## src/rtl/rs_bank.sv

```systemverilog
// rs_bank: reservation station for one functional unit of the Tomasulo core.
// Holds up to DEPTH waiting instructions, captures operands from the CDB and
// dispatches the oldest ready entry through a valid/ready handshake.
// Ports:
//   clk, nRST (sync, active-low), flush     - clock, reset, pipeline clear
//   in_valid/in_ready, in_op, in_v1/in_v2,  - issue-side allocation; in_tag is
//   in_q1/in_q2, in_tag                        the tag given to the accepted entry
//   cdb_valid, cdb_tag, cdb_data            - common data bus broadcast
//   out_valid/out_ready, out_op, out_v1,    - dispatch to the functional unit
//   out_v2, out_tag
//   count                                   - number of busy entries
module rs_bank #(
   parameter int unsigned DEPTH   = 4,
   parameter int unsigned DATA_W  = 32,
   parameter int unsigned TAG_W   = 4,
   parameter int unsigned OP_W    = 5,
   parameter int unsigned RS_BASE = 1
) (
   input  logic                         clk,
   input  logic                         nRST,
   input  logic                         flush,
   input  logic                         in_valid,
   output logic                         in_ready,
   input  logic [OP_W-1:0]              in_op,
   input  logic [DATA_W-1:0]            in_v1,
   input  logic [DATA_W-1:0]            in_v2,
   input  logic [TAG_W-1:0]             in_q1,
   input  logic [TAG_W-1:0]             in_q2,
   output logic [TAG_W-1:0]             in_tag,
   input  logic                         cdb_valid,
   input  logic [TAG_W-1:0]             cdb_tag,
   input  logic [DATA_W-1:0]            cdb_data,
   output logic                         out_valid,
   input  logic                         out_ready,
   output logic [OP_W-1:0]              out_op,
   output logic [DATA_W-1:0]            out_v1,
   output logic [DATA_W-1:0]            out_v2,
   output logic [TAG_W-1:0]             out_tag,
   output logic [$clog2(DEPTH+1)-1:0]   count
);

   localparam int unsigned CNT_W  = $clog2(DEPTH + 1);
   localparam int unsigned IDX_W  = $clog2(DEPTH);
   localparam int unsigned RANK_W = IDX_W;

   logic [DEPTH-1:0]  busy_q, busy_d;
   logic [OP_W-1:0]   op_q [DEPTH];
   logic [OP_W-1:0]   op_d [DEPTH];
   logic [TAG_W-1:0]  qj_q [DEPTH];
   logic [TAG_W-1:0]  qj_d [DEPTH];
   logic [TAG_W-1:0]  qk_q [DEPTH];
   logic [TAG_W-1:0]  qk_d [DEPTH];
   logic [DATA_W-1:0] vj_q [DEPTH];
   logic [DATA_W-1:0] vj_d [DEPTH];
   logic [DATA_W-1:0] vk_q [DEPTH];
   logic [DATA_W-1:0] vk_d [DEPTH];
   logic [RANK_W-1:0] rank_q [DEPTH];
   logic [RANK_W-1:0] rank_d [DEPTH];
   logic [CNT_W-1:0]  count_q, count_d;

   logic [DEPTH-1:0]  ready_c;
   logic              free_found_c;
   logic [IDX_W-1:0]  free_idx_c;
   logic              sel_found_c;
   logic [IDX_W-1:0]  sel_idx_c;
   logic [RANK_W-1:0] sel_rank_c;
   logic              alloc_c, disp_c, cdb_hit_c;
   logic [RANK_W-1:0] new_rank_c;

   // Lowest free slot and oldest ready entry, both from registered state only.
   always_comb begin
      ready_c      = '0;
      free_found_c = 1'b0;
      free_idx_c   = '0;
      sel_found_c  = 1'b0;
      sel_idx_c    = '0;
      sel_rank_c   = '0;
      for (int i = 0; i < DEPTH; i++) begin
         ready_c[i] = busy_q[i] && (qj_q[i] == '0) && (qk_q[i] == '0);
         if (!busy_q[i] && !free_found_c) begin
            free_found_c = 1'b1;
            free_idx_c   = IDX_W'(i);
         end
         if (ready_c[i] && (!sel_found_c || (rank_q[i] < sel_rank_c))) begin
            sel_found_c = 1'b1;
            sel_idx_c   = IDX_W'(i);
            sel_rank_c  = rank_q[i];
         end
      end
   end

   assign in_ready  = (count_q < CNT_W'(DEPTH));
   assign in_tag    = TAG_W'(RS_BASE) + TAG_W'(free_idx_c);
   assign out_valid = sel_found_c;
   assign out_op    = out_valid ? op_q[sel_idx_c] : '0;
   assign out_v1    = out_valid ? vj_q[sel_idx_c] : '0;
   assign out_v2    = out_valid ? vk_q[sel_idx_c] : '0;
   assign out_tag   = out_valid ? (TAG_W'(RS_BASE) + TAG_W'(sel_idx_c)) : '0;
   assign count     = count_q;

   assign alloc_c    = in_valid && in_ready;
   assign disp_c     = out_valid && out_ready;
   assign cdb_hit_c  = cdb_valid && (cdb_tag != '0);
   // New entry is youngest among the entries that survive this cycle.
   assign new_rank_c = RANK_W'(count_q - CNT_W'(disp_c));

   // Per-entry next state: CDB capture, dispatch/age compaction, allocation.
   always_comb begin
      busy_d  = busy_q;
      count_d = count_q;
      for (int i = 0; i < DEPTH; i++) begin
         op_d[i]   = op_q[i];
         qj_d[i]   = qj_q[i];
         qk_d[i]   = qk_q[i];
         vj_d[i]   = vj_q[i];
         vk_d[i]   = vk_q[i];
         rank_d[i] = rank_q[i];

         if (cdb_hit_c && busy_q[i] && (qj_q[i] == cdb_tag)) begin
            vj_d[i] = cdb_data;
            qj_d[i] = '0;
         end
         if (cdb_hit_c && busy_q[i] && (qk_q[i] == cdb_tag)) begin
            vk_d[i] = cdb_data;
            qk_d[i] = '0;
         end
         if (disp_c && busy_q[i] && (rank_q[i] > sel_rank_c)) begin
            rank_d[i] = rank_q[i] - RANK_W'(1);
         end
         if (disp_c && (IDX_W'(i) == sel_idx_c)) begin
            busy_d[i] = 1'b0;
         end
         // Free slot comes from registered state, so it never collides with dispatch.
         if (alloc_c && (IDX_W'(i) == free_idx_c)) begin
            busy_d[i] = 1'b1;
            op_d[i]   = in_op;
            rank_d[i] = new_rank_c;
            if (cdb_hit_c && (in_q1 == cdb_tag)) begin
               vj_d[i] = cdb_data;
               qj_d[i] = '0;
            end else begin
               vj_d[i] = in_v1;
               qj_d[i] = in_q1;
            end
            if (cdb_hit_c && (in_q2 == cdb_tag)) begin
               vk_d[i] = cdb_data;
               qk_d[i] = '0;
            end else begin
               vk_d[i] = in_v2;
               qk_d[i] = in_q2;
            end
         end
      end
      case ({alloc_c, disp_c})
         2'b10:   count_d = count_q + CNT_W'(1);
         2'b01:   count_d = count_q - CNT_W'(1);
         default: count_d = count_q;
      endcase
   end

   // State registers; reset and flush clear everything and win over all events.
   always_ff @(posedge clk) begin
      if (!nRST || flush) begin
         busy_q  <= '0;
         count_q <= '0;
         for (int i = 0; i < DEPTH; i++) begin
            op_q[i]   <= '0;
            qj_q[i]   <= '0;
            qk_q[i]   <= '0;
            vj_q[i]   <= '0;
            vk_q[i]   <= '0;
            rank_q[i] <= '0;
         end
      end else begin
         busy_q  <= busy_d;
         count_q <= count_d;
         for (int i = 0; i < DEPTH; i++) begin
            op_q[i]   <= op_d[i];
            qj_q[i]   <= qj_d[i];
            qk_q[i]   <= qk_d[i];
            vj_q[i]   <= vj_d[i];
            vk_q[i]   <= vk_d[i];
            rank_q[i] <= rank_d[i];
         end
      end
   end

   logic unused_c;
   assign unused_c = free_found_c;

endmodule

```

## config.mk

```make
export PLATFORM = ihp-sg13g2
export DESIGN_NAME = rs_bank
export DESIGN_NICKNAME = d
export VERILOG_FILES = /design/src/rtl/rs_bank.sv
export SDC_FILE = /design/constraint.sdc
export NUM_CORES = 1
export LEC_CHECK = 0
export BUFFER_PORTS_ARGS = -buffer_cell sg13g2_buf_2
export CORE_UTILIZATION = 45
export CTS_BUF_LIST = sg13g2_buf_2 sg13g2_buf_4 sg13g2_buf_8
export DETAILED_ROUTE_END_ITERATION = 10
export GPL_ROUTABILITY_DRIVEN = 0
export PLACE_DENSITY = 0.62
export RECOVER_POWER = 50
export SYNTH_ARGS = -nofsm -noshare
export SYNTH_HDL_FRONTEND = slang
export SYNTH_SLANG_ARGS = --single-unit
```

## constraint.sdc

```tcl
create_clock -name clk -period 4.45 [get_ports clk]
set_input_delay 0.2225 -clock clk [delete_from_list [all_inputs] [get_ports clk]]
set_output_delay 0.2225 -clock clk [all_outputs]
set_load 0.005 [all_outputs]
```

## ihp-sg13g2_excerpts/config.mk

```make
# Excerpt of ihp-sg13g2/config.mk
# The design's config.mk overrides what is set with ?=.
export DONT_USE_CELLS += \
sg13g2_lgcp_1 \
sg13g2_sighold \
sg13g2_slgcp_1 \
sg13g2_dfrbp_2
export MIN_ROUTING_LAYER    ?= Metal2
export MAX_ROUTING_LAYER    ?= Metal5
```

## ihp-sg13g2_excerpts/tech.lef

```lef
# Excerpt of ihp-sg13g2/lef/sg13g2_tech.lef
LAYER Metal1
  TYPE ROUTING ;
  DIRECTION HORIZONTAL ;
  PITCH 0.42 ;
  WIDTH 0.16 ;
END Metal1
LAYER Metal2
  TYPE ROUTING ;
  DIRECTION VERTICAL ;
  PITCH 0.48 ;
  WIDTH 0.20 ;
END Metal2
LAYER Metal3
  TYPE ROUTING ;
  DIRECTION HORIZONTAL ;
  PITCH 0.42 ;
  WIDTH 0.20 ;
END Metal3
LAYER Metal4
  TYPE ROUTING ;
  DIRECTION VERTICAL ;
  PITCH 0.48 ;
  WIDTH 0.20 ;
END Metal4
LAYER Metal5
  TYPE ROUTING ;
  DIRECTION HORIZONTAL ;
  PITCH 0.42 ;
  WIDTH 0.20 ;
END Metal5
# Excerpt of ihp-sg13g2/lef/sg13g2_stdcell.lef
SITE CoreSite
  CLASS CORE ;
  SIZE 0.48 BY 3.78 ;
END CoreSite
```

## ihp-sg13g2_excerpts/setRC.tcl

```tcl
# Excerpt of ihp-sg13g2/setRC.tcl
# Resistance in kohm and capacitance in pF, per um of wire. Final timing uses extracted values instead.
set_layer_rc -layer Metal2 -resistance 2.53519E-03 -capacitance 1.69121E-04
set_layer_rc -layer Metal3 -resistance 1.54329E-03 -capacitance 1.82832E-04
set_layer_rc -layer Metal4 -resistance 6.31424E-04 -capacitance 1.66454E-04
set_layer_rc -layer Metal5 -resistance 6.84051E-04 -capacitance 8.57431E-05
set_wire_rc -signal -resistance 2.07259E-03 -capacitance 1.73072E-04
set_wire_rc -clock -resistance 2.48603E-03 -capacitance 1.44812E-04
```

## ihp-sg13g2_excerpts/cells.lib

```liberty
/* An excerpt, not the whole library; the values are those that the flow read. Cells: for some kinds
   of gate, the type with the most instances after synthesis (run 1). It also covers part of the
   worst setup path after synthesis (run 1). Delay tables are given for some arcs of that path, cut
   to the rows and columns near its slews and loads. Of an arc's conditions, only those that set its
   delay on the path are kept. Further tables are examples, with their first few index points only.
   Everything else is left out. */
/* ihp-sg13g2/lib/sg13g2_stdcell_typ_1p20V_25C.lib */
library (sg13g2_stdcell_typ_1p20V_25C) {
  delay_model : table_lookup;
  capacitive_load_unit (1,pf);
  leakage_power_unit : "1pW";
  time_unit : "1ns";
  voltage_unit : "1V";
  input_threshold_pct_fall : 50;
  input_threshold_pct_rise : 50;
  nom_temperature : 25;
  nom_voltage : 1.2;
  output_threshold_pct_fall : 50;
  output_threshold_pct_rise : 50;
  slew_lower_threshold_pct_fall : 20;
  slew_lower_threshold_pct_rise : 20;
  slew_upper_threshold_pct_fall : 80;
  slew_upper_threshold_pct_rise : 80;
  operating_conditions (sg13g2_stdcell_typ_1p20V_25C) {
    process : 1;
    temperature : 25;
    voltage : 1.2;
  }
  lu_table_template (TIMING_DELAY_7x7ds1) {
    variable_1 : input_net_transition;
    variable_2 : total_output_net_capacitance;
  }
  power_lut_template (passive_POWER_7x1ds1) {
    variable_1 : input_transition_time;
  }
  cell (sg13g2_a21o_1) {
    area : 12.7008;
    pin (X) {
      direction : "output";
      function : "((A1*A2)+B1)";
      timing () {
        related_pin : "A2";
        timing_sense : positive_unate;
        timing_type : combinational;
        when : "!B1";
        cell_fall (TIMING_DELAY_7x7ds1) {
          index_1 ("0.0186, 0.0966");
          index_2 ("0.001, 0.0234");
          values ( \
            "0.100553, 0.165033", \
            "0.131804, 0.196942" \
          );
        }
      }
    }
    pin (A1) {
      direction : "input";
      capacitance : 0.00271758;
    }
    pin (A2) {
      direction : "input";
      capacitance : 0.00280734;
    }
    pin (B1) {
      direction : "input";
      capacitance : 0.00263163;
    }
  }
  cell (sg13g2_buf_1) {
    area : 7.2576;
    cell_leakage_power : 110.317;
    pin (X) {
      direction : "output";
      function : "A";
      timing () {
        related_pin : "A";
        timing_sense : positive_unate;
        timing_type : combinational;
        cell_fall (TIMING_DELAY_7x7ds1) {
          index_1 ("0.0186, 0.0966");
          index_2 ("0.001, 0.0234");
          values ( \
            "0.0526983, 0.107891", \
            "0.0854813, 0.142136" \
          );
        }
      }
    }
    pin (A) {
      direction : "input";
      capacitance : 0.00226339;
    }
  }
  cell (sg13g2_dfrbpq_1) {
    area : 48.9888;
    cell_leakage_power : 510.516;
    pin (Q) {
      direction : "output";
      function : "IQ";
      timing () {
        related_pin : "CLK";
        timing_sense : non_unate;
        timing_type : rising_edge;
        cell_fall (TIMING_DELAY_7x7ds1) {
          index_1 ("0.0186, 0.0966, 0.174");
          index_2 ("0.001, 0.0234");
          values ( \
            "0.154285, 0.209118", \
            "0.191894, 0.246853", \
            "0.217177, 0.272107" \
          );
        }
      }
    }
    pin (CLK) {
      direction : "input";
      capacitance : 0.00276968;
      internal_power () {
        rise_power (passive_POWER_7x1ds1) {
          index_1 ("0.0186, 0.0966, 0.174");
          values ( \
            "0.0110468, 0.0106605, 0.0106869" \
          );
        }
      }
    }
    pin (D) {
      direction : "input";
      capacitance : 0.00141962;
    }
    pin (RESET_B) {
      direction : "input";
      capacitance : 0.00508666;
    }
    ff (IQ,IQN) {
      clear : "RESET_B'";
      clocked_on : "CLK";
      next_state : "D";
    }
  }
  cell (sg13g2_mux2_1) {
    area : 18.144;
    cell_leakage_power : 246.339;
    pin (X) {
      direction : "output";
      function : "(!S*A0)+(S*A1)";
    }
    pin (A0) {
      direction : "input";
      capacitance : 0.00278055;
    }
    pin (A1) {
      direction : "input";
      capacitance : 0.00288461;
    }
    pin (S) {
      direction : "input";
      capacitance : 0.00505031;
    }
  }
  cell (sg13g2_nand2_1) {
    area : 7.2576;
    cell_leakage_power : 81.2456;
    pin (Y) {
      direction : "output";
      function : "!(A*B)";
    }
    pin (A) {
      direction : "input";
      capacitance : 0.00288593;
    }
    pin (B) {
      direction : "input";
      capacitance : 0.00297812;
    }
  }
  cell (sg13g2_nor2_1) {
    area : 7.2576;
    cell_leakage_power : 82.9235;
    pin (Y) {
      direction : "output";
      function : "!(A+B)";
    }
    pin (A) {
      direction : "input";
      capacitance : 0.00304068;
    }
    pin (B) {
      direction : "input";
      capacitance : 0.00291906;
    }
  }
  cell (sg13g2_nor2b_2) {
    area : 12.7008;
    pin (Y) {
      direction : "output";
      function : "!(A+!B_N)";
      timing () {
        related_pin : "B_N";
        timing_sense : positive_unate;
        timing_type : combinational;
        cell_rise (TIMING_DELAY_7x7ds1) {
          index_1 ("0.0186, 0.0966");
          index_2 ("0.001, 0.0468");
          values ( \
            "0.0785573, 0.213982", \
            "0.116584, 0.252127" \
          );
        }
      }
    }
    pin (A) {
      direction : "input";
      capacitance : 0.00567165;
    }
    pin (B_N) {
      direction : "input";
      capacitance : 0.00268047;
    }
  }
}
```

After elaboration in Yosys (flattened, before gate mapping)
Memories as Yosys holds them, arrays and structs flattened.
Cells that the tools add are included.
- output and inout port bits: 82
- memories kept: 6
- RAM bits: 316
- input bits: 119
- register bits: 7
- logic and storage cells: 275
- bitwise operators: 24
- reduce and logical (&&, ||, !) cells: 88
- mux-type cells: 105
- order comparisons: 8
- equality and inequality tests: 30
- $add $sub $neg: 9
- memories (name ; words ; width ; read ports ; clocked after memory_dff ; wr ports ; line ; source):
    vj_q ; 4 ; 32 ; 1 ; 0 ; 4 ; 53 ; logic [DATA_W-1:0] vj_q [DEPTH];
    vk_q ; 4 ; 32 ; 1 ; 0 ; 4 ; 55 ; logic [DATA_W-1:0] vk_q [DEPTH];
    op_q ; 4 ; 5 ; 1 ; 0 ; 4 ; 47 ; logic [OP_W-1:0] op_q [DEPTH];
    qj_q ; 4 ; 4 ; 4 ; 0 ; 4 ; 49 ; logic [TAG_W-1:0] qj_q [DEPTH];
    qk_q ; 4 ; 4 ; 4 ; 0 ; 4 ; 51 ; logic [TAG_W-1:0] qk_q [DEPTH];
    rank_q ; 4 ; 2 ; 4 ; 0 ; 4 ; 57 ; logic [RANK_W-1:0] rank_q [DEPTH];
- operators with widths (kind ; number):
    two-way mux 32 bit ; 28
    two-way mux 4 bit ; 26
    logical AND 1 bit ; 47
    two-way mux 5 bit ; 9
    equality test 4 bit ; 10
    two-way mux 2 bit ; 20
    zero test 4 bit ; 8
    OR 1 bit ; 24
    AND reduction 2 bit ; 12
    two-way mux 1 bit ; 20
    != test 2 bit (second input constant) ; 8
    nonzero test 2 bit ; 5
    zero test 1 bit ; 9
    equality test 2 bit (first input constant) ; 4
    > comparator 2 bit ; 4
    subtractor 2 x 1 -> 2 bit (second input constant) ; 4
    adder 1 x 2 -> 3 bit (first input constant) ; 2
    less-than comparator 2 bit ; 3
    case mux 3 bit (2 select lines) ; 1
    equality test 1 x 2 -> 1 bit (first input constant) ; 2
    zero test 2 bit ; 2
    logical OR 1 bit ; 4
    != test 1 bit (second input constant) ; 4
    nonzero test 4 bit ; 1
    7 further kinds ; 7

Logic depth before layout (Yosys ltp)
Gate-level depths: netlist (run 1).
An unclocked memory read counts as a cell.
- depth after elaboration: 23
- mapped depth: 15
- gate-level depth less buffers: 10

Worst setup path before layout (run 1)
OpenSTA, ideal clock, no wires.
- kind: register to output
- from: mem qk_q[2][0]
- to: out out_v1[10]
- arrival: 1.497 ns
- setup slack: 2.731 ns
- path buffers: 5
- cell stages (with the launch flop): 14
- data required time: 4.228 ns
- cells stage by stage: dfrbpq_1 -> nor4_2 -> and4_1 -> buf_2 -> nand4_1 -> buf_1 -> a21o_1 -> nand3_1 -> nor2b_2 -> buf_16 -> buf_16 -> buf_8 -> nand2_1 -> a21oi_1
- RTL lines (what ; line ; source):
    start: declaration ; 51 ;
    end: declaration ; 36 ; output logic [DATA_W-1:0] out_v1,

Cells and area after synthesis (run 1), for the excerpt's cell types
- cells by type (cell type ; number ; total area (um2)):
    nor2_1 ; 476 ; 3454.6
    mux2_1 ; 395 ; 7166.9
    dfrbpq_1 ; 323 ; 15823.4
    buf_1 ; 216 ; 1567.6
    nand2_1 ; 156 ; 1132.2
    a21o_1 ; 4 ; 50.8
    nor2b_2 ; 1 ; 12.7
    types not in the excerpt (30) ; 880 ; 9197.1
    total ; 2451 ; 38405.3

Cell delays on the worst setup path before layout (run 1)
OpenSTA, ideal clock, no wires.
- kind: register to output
- launch clock arrival: 0.0000 ns
- arc by arc (cell type ; pins ; edge in and out ; input transition (ns) ; load capacitance (pF) ; cell delay (ns) ; output arrival (ns)):
    dfrbpq_1 ; CLK->Q ; rise->fall ; 0.0000 ; 0.0144 ; 0.1780 ; 0.1780
    nor4_2 ; A->Y ; fall->rise ; 0.0528 ; 0.0088 ; 0.1692 ; 0.3472
    and4_1 ; C->X ; rise->rise ; 0.1374 ; 0.0027 ; 0.1816 ; 0.5288
    buf_2 ; A->X ; rise->rise ; 0.0387 ; 0.0176 ; 0.0912 ; 0.6200
    nand4_1 ; C->Y ; rise->fall ; 0.0478 ; 0.0022 ; 0.0987 ; 0.7187
    buf_1 ; A->X ; fall->fall ; 0.0716 ; 0.0111 ; 0.1003 ; 0.8190
    a21o_1 ; A2->X ; fall->fall ; 0.0450 ; 0.0060 ; 0.1254 ; 0.9444
    nand3_1 ; B->Y ; fall->rise ; 0.0362 ; 0.0027 ; 0.0409 ; 0.9854
    nor2b_2 ; B_N->Y ; rise->rise ; 0.0420 ; 0.0173 ; 0.1383 ; 1.1236
    buf_16 ; A->X ; rise->rise ; 0.0902 ; 0.0482 ; 0.1000 ; 1.2236
    buf_16 ; A->X ; rise->rise ; 0.0290 ; 0.0768 ; 0.0761 ; 1.2997
    buf_8 ; A->X ; rise->rise ; 0.0333 ; 0.0310 ; 0.0748 ; 1.3744
    nand2_1 ; B->Y ; rise->fall ; 0.0295 ; 0.0030 ; 0.0471 ; 1.4216
    a21oi_1 ; A1->Y ; fall->rise ; 0.0328 ; 0.0050 ; 0.0753 ; 1.4969
- arrival: 1.4969 ns
- data required time: 4.2275 ns
- setup slack: 2.7306 ns

==> results of run 1 <==
-- tightest hold or removal path: stages --
cell and delay, ns:
buf_2 0.07, nand2_1 0.04, a21oi_1 0.05
-- through the flow --
stage / area, sq um / hold WS (ns) / power (mW)
floorplan: 40700 / 0.277 / 4.33
global placement: 42500 / 0.287 / 4.49
detailed placement: 42500 / 0.292 / 4.50
CTS: 43800 / 0.0713 / 6.23
global route: 43800 / 0.0665 / 6.39
finish: 43800 / 0.111 / 6.23
-- metal layers --
metal	share of wire [%]	vias up	global-route usage, %
Metal2	51	9027	27.2
Metal3	46	426	19.1
Metal1	-	9539	-
Metal4	3.0	2	0.190
Metal5	0.0021	-	0
-- sequential cells by signal (all words and copies together), names as in the netlist --
name and cells:
qj_q 16, rank_q 8, vj_q 128, qk_q 16, busy_q 4, op_q 20
vk_q 128, count 3
-- cells in the mapped netlist (7+ instances only) --
cell,number
buf_8,7
and4_1,7
nand3b_1,34
nor4_1,13
and3_1,12
nand2_1,156
nand2b_1,74
xnor2_1,7
nor3_1,268
buf_2,30
nor2b_1,83
buf_4,18
nand3_1,16
o21ai_1,20
a221oi_1,69
inv_1,13
buf_1,216
a21oi_1,139
dfrbpq_1,323
nor2_1,476
mux2_1,395
xor2_1,37
-- cell families (layout without fill, tap and decap cells) --
| family | after synthesis | count (layout) | share of synthesized area (%) |
|---|---|---|---|
| AOI/OAI and AO/OA | 234 | 234 | 6.55 |
| xor gates and xnor gates | 44 | 44 | 1.66 |
| buffers and inverters | 288 | 589 | 6.46 |
| DFF | 323 | 323 | 41.2 |
| muxes | 395 | 395 | 18.7 |
| other | 2 | 325 | 0.0378 |
| and+or+nand+nor | 1165 | 1165 | 25.4 |
-- final cells by class --
type,instances,share of cell area (%)
timing repair buffer,516,9.34
sequential,323,36.1
clock buffer,58,3.12
multi-input combinational,1838,45.8
tie,325,5.39
inverter,14,0.174
clock inverter,1,0.0166
-- report_power, final --
group          internal (mW)  switching, mW  total, mW
Sequential              3.98         0.0156       3.99
Clock                  0.960          0.802       1.76
Combinational          0.171          0.303      0.474
-- worst min-delay path by stage --
stage	from	endpoint	slack (ns)	depth (start not counted)
final	in_op[4]	op_q[3][4]$_SDFFCE_PN0P_	0.11	3
after floorplan	op_q[1][0]$_SDFFCE_PN0P_	op_q[1][0]$_SDFFCE_PN0P_	0.28	2
after detailed placement	op_q[3][2]$_SDFFCE_PN0P_	op_q[3][2]$_SDFFCE_PN0P_	0.29	2
after global placement	op_q[2][3]$_SDFFCE_PN0P_	op_q[2][3]$_SDFFCE_PN0P_	0.29	2
after global routing	in_op[1]	op_q[1][1]$_SDFFCE_PN0P_	0.07	3
after CTS	in_op[4]	op_q[3][4]$_SDFFCE_PN0P_	0.07	3
==> results.cfg, run 1 <==
[run_status]
outcome = finished clean

[placed_design]
hpwl_um = 74300
place_inst = 3016
dp_slack_ns = 1.60
portBuffers = 198

[synth]
synth_area_leaders = dfrbpq_1 41%, mux2_1 19%, nor2_1 9.0%
synth.avg_cell_area_sq_um = 15.7
ys_ff_latch = 323
yosys.area.top_type = dfrbpq_1
yosysWarnings = 1
netlist_instances = 2451
synth_top_cell_area_share_pct = 41.2
ys_dominant_reg_cell = dfrbpq_1
ys_types = 37
synthesis.area_sq_um = 38400
ys_seq_area_share_pct = 41.2

[flow_run]
max_cap_violations = 0

[worst_setup_path]
cpPeakStageDelay_ns = 0.37
endpoint = out_v1[13]
cp.required_ns = 4.23
cpMostUsedCell = buf_1
timing.rr.end = vk_q[3][13]$_SDFFCE_PN0P_
cp.arrival_ns = 3.12
worstPathMaxFanout = 8
rr_worst_depth = 10
path_depth = 13
end_kind = primary output
critPathLaunchType = register
path_cells = nor4_1 > nand4_1 > nand2_1 > o21ai_1 > nand3_1 > and2_1 > buf_1 > buf_1 > buf_1 > mux2_1 > nand2b_1 > a21oi_1 > buf_2
critPathBufInv = 4
rrSetupSlack_ns = 1.93
slowest_stage = nor4_1
crit_family = simple AND/OR/NAND/NOR gates
path_class = register to primary output
worstSetupStartpoint = qk_q[0][0]$_SDFFE_PP0P_
timing.rr.start = busy_q[1]$_SDFFE_PP0P_

[final_layout]
ff_latch_area_sq_um = 15800
fin_util_pct = 52.2
area_growth_pct = 14.0
diodes = 0
finalNonFillerCells = 3075
multi_input_area_sq_um = 20100
mostFrequentLayoutCells = 476 x nor2_1, 395 x mux2_1, 326 x buf_1, 323 x dfrbpq_1, 323 x tiehi
n_fill_cell = 4892
drive_above_1_share_pct = 8.26
nNetsFinal = 3187
final_common_cell = nor2_1

[sta]
drv_fanout = 0
tightest_slew_ns = 0.634
drv_slew = 0
setup_viol = 0
tns_ns = 0
max_freq_ghz = 0.299
fin_worst_skew_ns = 0.0119
finalHoldViolations = 0
fin_ws_ns = 1.10
fin_crit_sh_pct = 75.2
period_needed_ns = 3.35
rsz0062_at_grt = false
max_slew_margin_pct = 74.7

[detailed_routing]
wl_metal4_um = 2830
postRouteAntennaNets = 0
drtIter0Drc = 950
drc = 0
first_pass_iters = 5
num_vias = 18994
wire_per_inst_um = 31.2
avgViaCountPerCell = 6.18
metal3_length_um = 44300
wl_um = 95800
wl_metal2_um = 48700

[die]
die-area_sq_um = 107000
chipWidth_um = 327
start_util_pct = 45.8
coreArea_sq_um = 83800
row_count = 76
n_tap_cell = 0
num_io_pins = 201
die_h_um = 327

[worst_hold_path]
worstHoldPathType = primary input to register

[grt]
grt_pass1_wl_um = 144000
overflow = 0
track_usage_pct = 11.5
grt_max_degree = 9
grt_pass1_vias = 19552
antenna_found_initial = 0

[clocking]
h-tree-depth = 3
clock_latency_ns = 0.32
cts_sinks = 323
cts-resized-gates = 0
numCtsBuffers = 50
hold_buffers = 0
cts_tree = built
root_buffer = buf_8
post-cts-setup-buffers = 0
clkTransAtPathRegs_ns = 0.03
cts_buffer_depth = 3

[pwr]
p_per_area_nw_per_um2 = 142
p_leak_nw = 2660
peakVddDrop_v = 0.00492
Power figures use the tool's default switching activity.
==> run 2, diff against run 1 <==
ABC_AREA = 1   (was default)
clock period = 3.24 ns   (was 4.45 ns; I/O delays follow)
==> results.cfg, run 2 <==
[clocking]
h-tree-depth = 3
cts_buffer_depth = 3
numCtsBuffers = 50
clkTransAtPathRegs_ns = 0.03
root_buffer = buf_8
cts_sinks = 323
clock_latency_ns = 0.32
cts_tree = built

[grt]
metal4_usage_pct = 0.351
top_usage_layer = Metal2
antenna_found_initial = 0
grt_pass1_wl_um = 138000
grt_pass1_vias = 19156
grt_use_metal3_pct = 19.4
overflow = 0
grt_max_degree = 9
track_usage_pct = 11.7
grt_use_metal2_pct = 28.0

[final_layout]
top_regs = vj_q: 128 flops, vk_q: 128 flops, op_q: 20 flops
mostFrequentLayoutCells = 834 x o21ai_1, 466 x nand2_1, 323 x inv_1, 323 x tiehi, 322 x dfrbpq_1
final_common_cell = o21ai_1
diodes = 0
nNetsFinal = 3397
drive_above_1_share_pct = 11.2
area_growth_pct = 12.9
finalNonFillerCells = 3286
fin_util_pct = 51.7

[sta]
max_slew_margin_pct = 70.0
fin_ws_ns = 0.246
holdWs_ns = 0.0999
setup_viol = 0
drv_slew = 0
fin_crit_sh_pct = 92.4
drv_fanout = 0
finalHoldViolations = 0
period_needed_ns = 2.99
tightest_slew_ns = 0.752
fin_worst_skew_ns = 0.0168
max_freq_ghz = 0.334

[die]
die_h_um = 319
num_io_pins = 201
start_util_pct = 45.8
chipWidth_um = 319
die-area_sq_um = 102000
row_count = 74
coreArea_sq_um = 79400
n_tap_cell = 0

[synth]
ys_ff_latch = 323
ys_seq_area_share_pct = 43.5
synthesis.area_sq_um = 36300
synth_common_cells = 834 x o21ai_1, 466 x nand2_1, 323 x dfrbpq_1
synth_top_cell_area_share_pct = 43.5
synth_area_leaders = dfrbpq_1 44%, o21ai_1 21%, nand2_1 9.3%
netlist_instances = 2734
ys_types = 33
ys_dominant_reg_cell = dfrbpq_1
yosys.area.top_type = dfrbpq_1
synth.avg_cell_area_sq_um = 13.3
yosysWarnings = 1
synth.most_common_cell = o21ai_1

[worst_setup_path]
worstSetupStartpoint = qk_q[0][3]$_SDFFE_PP0P_
critPathLaunchType = register
timing.rr.start = qk_q[0][3]$_SDFFE_PP0P_
end_kind = primary output
worstPathMaxFanout = 8
cp.required_ns = 3.08
cp.arrival_ns = 2.83
path_class = register to primary output

[detailed_routing]
wl_um = 93600
first_pass_iters = 5
postRouteAntennaNets = 0
avgViaCountPerCell = 5.90
wire_per_inst_um = 28.5
drtIter0Drc = 1122
num_vias = 19397
drc = 0

[placed_design]
dp_slack_ns = 0.371
place_inst = 3214
portBuffers = 198
hpwl_um = 75200

[pwr]
finalPower_mw = 8.55
p_per_area_nw_per_um2 = 208
peakVddDrop_v = 0.0141
p_leak_nw = 2530

[worst_hold_path]
worstHoldPathType = primary input to register
min_from = in_op[4]

[run_status]
outcome = finished clean

[flow_run]
max_cap_violations = 0
[run 2: cell count changes in the layout (fill, tap and decap cells not counted), moves of 33 or more]
cell	delta
buf_1	-72
nand3b_1	-33
inv_1	+309
nand2_1	+308
mux2_1	-395
o21ai_1	+814
nor2b_1	-70
nor2_1	-426
a221oi_1	-69
nor3_1	-263
[run 2: per-stage QoR]
| stage | setup TNS [ns] | instance area [sq um] |
|---|---|---|
| after floorplan | 0 | 38700 |
| after global placement | 0 | 39500 |
| after detailed placement | 0 | 39500 |
| after CTS | 0 | 40900 |
| after global routing | -0.00786 | 41000 |
| final | 0 | 41000 |
[run 2: repair_timing]
item	CTS	global route
hold buffers	0	0
endpoints found under the setup margin	1	65
pin swaps	0	3
setup buffers	0	12
resized for setup	1	23
[run 2: worst paths after layout]
path              slack, ns  cells past startpoint                        end
setup / recovery       0.25                     26                 out_v2[17]
hold / removal          0.1                      3   op_q[3][4]$_SDFFCE_PN0P_
setup reg to reg       0.67                     29  rank_q[1][1]$_SDFFE_PP0P_
hold reg to reg        0.29                      2   op_q[3][0]$_SDFFCE_PN0P_
[run 2: final cells by class]
cell class / instances / area, sq um
Clock buffer: 58 / 1370
Clock inverter: 2 / 10.9
Fill cell: 4871 / 38300
Inverter: 326 / 1790
Multi-Input combinational cell: 1767 / 15700
Sequential cell: 323 / 15800
Tie cell: 325 / 2360
Timing Repair Buffer: 485 / 4000
[run 2: cells by family after synthesis]
group                     synth area share (%)
AOI/OAI and AO/OA                         25.8
DFF                                       43.5
and+or+nand+nor                           15.4
xor gates and xnor gates                  2.00
buffers and inverters                     13.3
other                                   0.0399
[run 2: report_power, final]
group	switching [mW]	internal, mW
sequential	0.0155	5.45
combinational	0.483	0.196
clock	1.08	1.32
[run 2: worst max-delay path: stages, from the launching register on]
cell and delay [ns]:
dfrbpq_1 0.21, nor2_2 0.08, nand2_2 0.06, nor2b_2 0.07, nand3_1 0.10, nor2_2 0.07
nand2_2 0.05, nand2_2 0.05, nand2_2 0.08, nand2_2 0.06, nand3_1 0.09, nand2_2 0.06
nand2_2 0.08, nand2_2 0.08, nand2_2 0.07, nand2_2 0.06, a21oi_2 0.08, nand2_2 0.05
nand2_2 0.13, o21ai_1 0.19, inv_4 0.10, buf_2 0.13, buf_2 0.13, buf_2 0.14
o21ai_1 0.13, a21oi_1 0.09, buf_2 0.09
[run 2: routing by layer]
metal / up-vias / routed length, um
Metal5: - / 101
Metal2: 8871 / 45700
Metal4: 13 / 4950
Metal3: 691 / 42800
Metal1: 9822 / -
==> run 3, diff against run 2 <==
CTS_BUF_LIST = default   (was sg13g2_buf_2 sg13g2_buf_4 sg13g2_buf_8)
clock period = 3.5 ns   (was 3.24 ns; I/O delays follow)
==> results.cfg, run 3 (synthesis gave the netlist of run 2 again) <==
[pwr]
p_per_area_nw_per_um2 = 222
seq_power_share_pct = 54.5
p_leak_nw = 2510
internal_power_mw = 7.65
pwr-share-comb_pct = 6.7
swShare_pct = 17.9
p_sw_mw = 1.66
power_frac_clock_pct = 38.8
peakVddDrop_v = 0.00973
finalPower_mw = 9.31

[die]
num_io_pins = 201
start_util_pct = 45.8
row_count = 74
n_tap_cell = 0
chipWidth_um = 319
coreArea_sq_um = 79400
die-area_sq_um = 102000
die_h_um = 319

[grt]
track_usage_pct = 11.7
grt_max_degree = 9
overflow = 0
grt_pass1_vias = 19332
antenna_found_initial = 0
grt_pass1_wl_um = 138000

[detailed_routing]
avgViaCountPerCell = 5.96
wl_metal4_um = 4480
postRouteAntennaNets = 0
wire_per_inst_um = 28.4
drc = 0
wl_um = 92500
first_pass_iters = 5
metal3_length_um = 42800
num_vias = 19430
drtIter0Drc = 1269
wl_metal2_um = 45200

[clocking]
cts_tree = built
hold_buffers = 0
root_buffer = buf_16
clock_latency_ns = 0.28
clkTransAtPathRegs_ns = 0.03
numCtsBuffers = 50
cts_sinks = 323
h-tree-depth = 3
cts_buffer_depth = 3

[sta]
fin_worst_skew_ns = 0.00747
drv_slew = 0
finalHoldViolations = 0
max_slew_margin_pct = 70.2
period_needed_ns = 3.22
drv_fanout = 0
max_freq_ghz = 0.311
tightest_slew_ns = 0.747
rsz0062_at_grt = false
setup_viol = 0
tns_ns = 0
fin_crit_sh_pct = 91.9

[final_layout]
mostFrequentLayoutCells = 834 x o21ai_1, 466 x nand2_1, 323 x dfrbpq_1, 323 x tiehi, 321 x inv_1
finalNonFillerCells = 3259
nNetsFinal = 3372
diodes = 0
area_growth_pct = 15.7
drive_above_1_share_pct = 10.7
top_regs = vj_q: 128 flops, vk_q: 128 flops, op_q: 20 flops
final_common_cell = o21ai_1

[worst_setup_path]
cp.arrival_ns = 3.04
end_kind = primary output
cp.required_ns = 3.32
worstPathMaxFanout = 8
critPathLaunchType = register
path_class = register to primary output

[placed_design]
portBuffers = 198
hpwl_um = 74200
place_inst = 3197

[worst_hold_path]
worstHoldPathType = primary input to register

[run_status]
outcome = finished clean

[flow_run]
max_cap_violations = 0
## run 3: changes by cell type in the layout (fill, tap and decap cells not counted), sizes merged
cell | before | now
inv | 328 | 326
buf | 543 | 518
## run 3: worst max-delay path: stages, from the launching register on
cell,delay (ns)
dfrbpq_1,0.26
inv_4,0.06
nor3_2,0.10
nand3_1,0.13
nor2_2,0.07
nand2_2,0.05
nand2_2,0.05
nand2_2,0.10
nand2_2,0.05
nand2_2,0.06
nor2b_2,0.06
nand2_2,0.05
nand2_2,0.06
nand2_2,0.12
nand2_2,0.06
nand2_2,0.07
nor2b_2,0.06
nand2_2,0.05
nand2_2,0.05
nand2_2,0.05
o21ai_1,0.11
buf_2,0.17
buf_2,0.16
buf_1,0.23
buf_1,0.24
o21ai_1,0.10
a21oi_1,0.10
buf_2,0.10
## run 3: worst paths after layout
path,startpoint,endpoint,slack (ns),depth (start not counted)
setup / recovery,busy_q[0]$_SDFFE_PP0P_,out_v1[21],0.28,27
hold / removal,in_op[0],op_q[1][0]$_SDFFCE_PN0P_,0.15,3
setup reg to reg,busy_q[0]$_SDFFE_PP0P_,rank_q[1][1]$_SDFFE_PP0P_,0.58,29
hold reg to reg,op_q[2][1]$_SDFFCE_PN0P_,op_q[2][1]$_SDFFCE_PN0P_,0.29,2
## run 3: cell type report
class,instances,area [sq um]
clock buffers,58,2630
fillers,4732,37300
inverters,326,1790
multi-input cells,1767,15700
flip-flops and latches,323,15800
tie cells,325,2360
repair buffers,460,3760
## run 3: power by group through the flow
stage	registers (mW)	clock network [mW]	logic [mW]
floorplan	5.11	0	0.418
global placement	5.12	0	0.602
detailed placement	5.12	0	0.609
CTS	5.08	3.63	0.612
global route	5.08	3.77	0.692
finish	5.08	3.61	0.624
## run 3: per-layer routing
metal	GRT usage [%]	share of wire (%)	vias to the layer above
Metal1	-	-	9753
Metal2	27.6	49	8984
Metal3	19.6	46	685
Metal4	0.163	4.8	8
Metal5	0	0.026	-
## run 3: what timing repair did
| action | 4_1_cts | 5_1_grt |
|---|---|---|
| endpoints found under the setup margin | 0 | 41 |
| setup buffers | 0 | 4 |
| resized for setup | 0 | 8 |
## run 3: metrics by stage
| stage | hold WS [ns] | worst slack [ns] | instance area (sq um) | utilization [%] |
|---|---|---|---|---|
| 2_1_floorplan | 0.266 | 1.35 | 38700 | - |
| 3_3_place_gp | 0.278 | 0.460 | 39400 | 49.6 |
| 3_5_place_dp | 0.281 | 0.378 | 39400 | 49.6 |
| 4_1_cts | 0.106 | 0.0345 | 42000 | 53.0 |
| 5_1_grt | 0.118 | 0.00104 | 42000 | 53.0 |
| 6_report | 0.148 | 0.285 | 42000 | 53.0 |
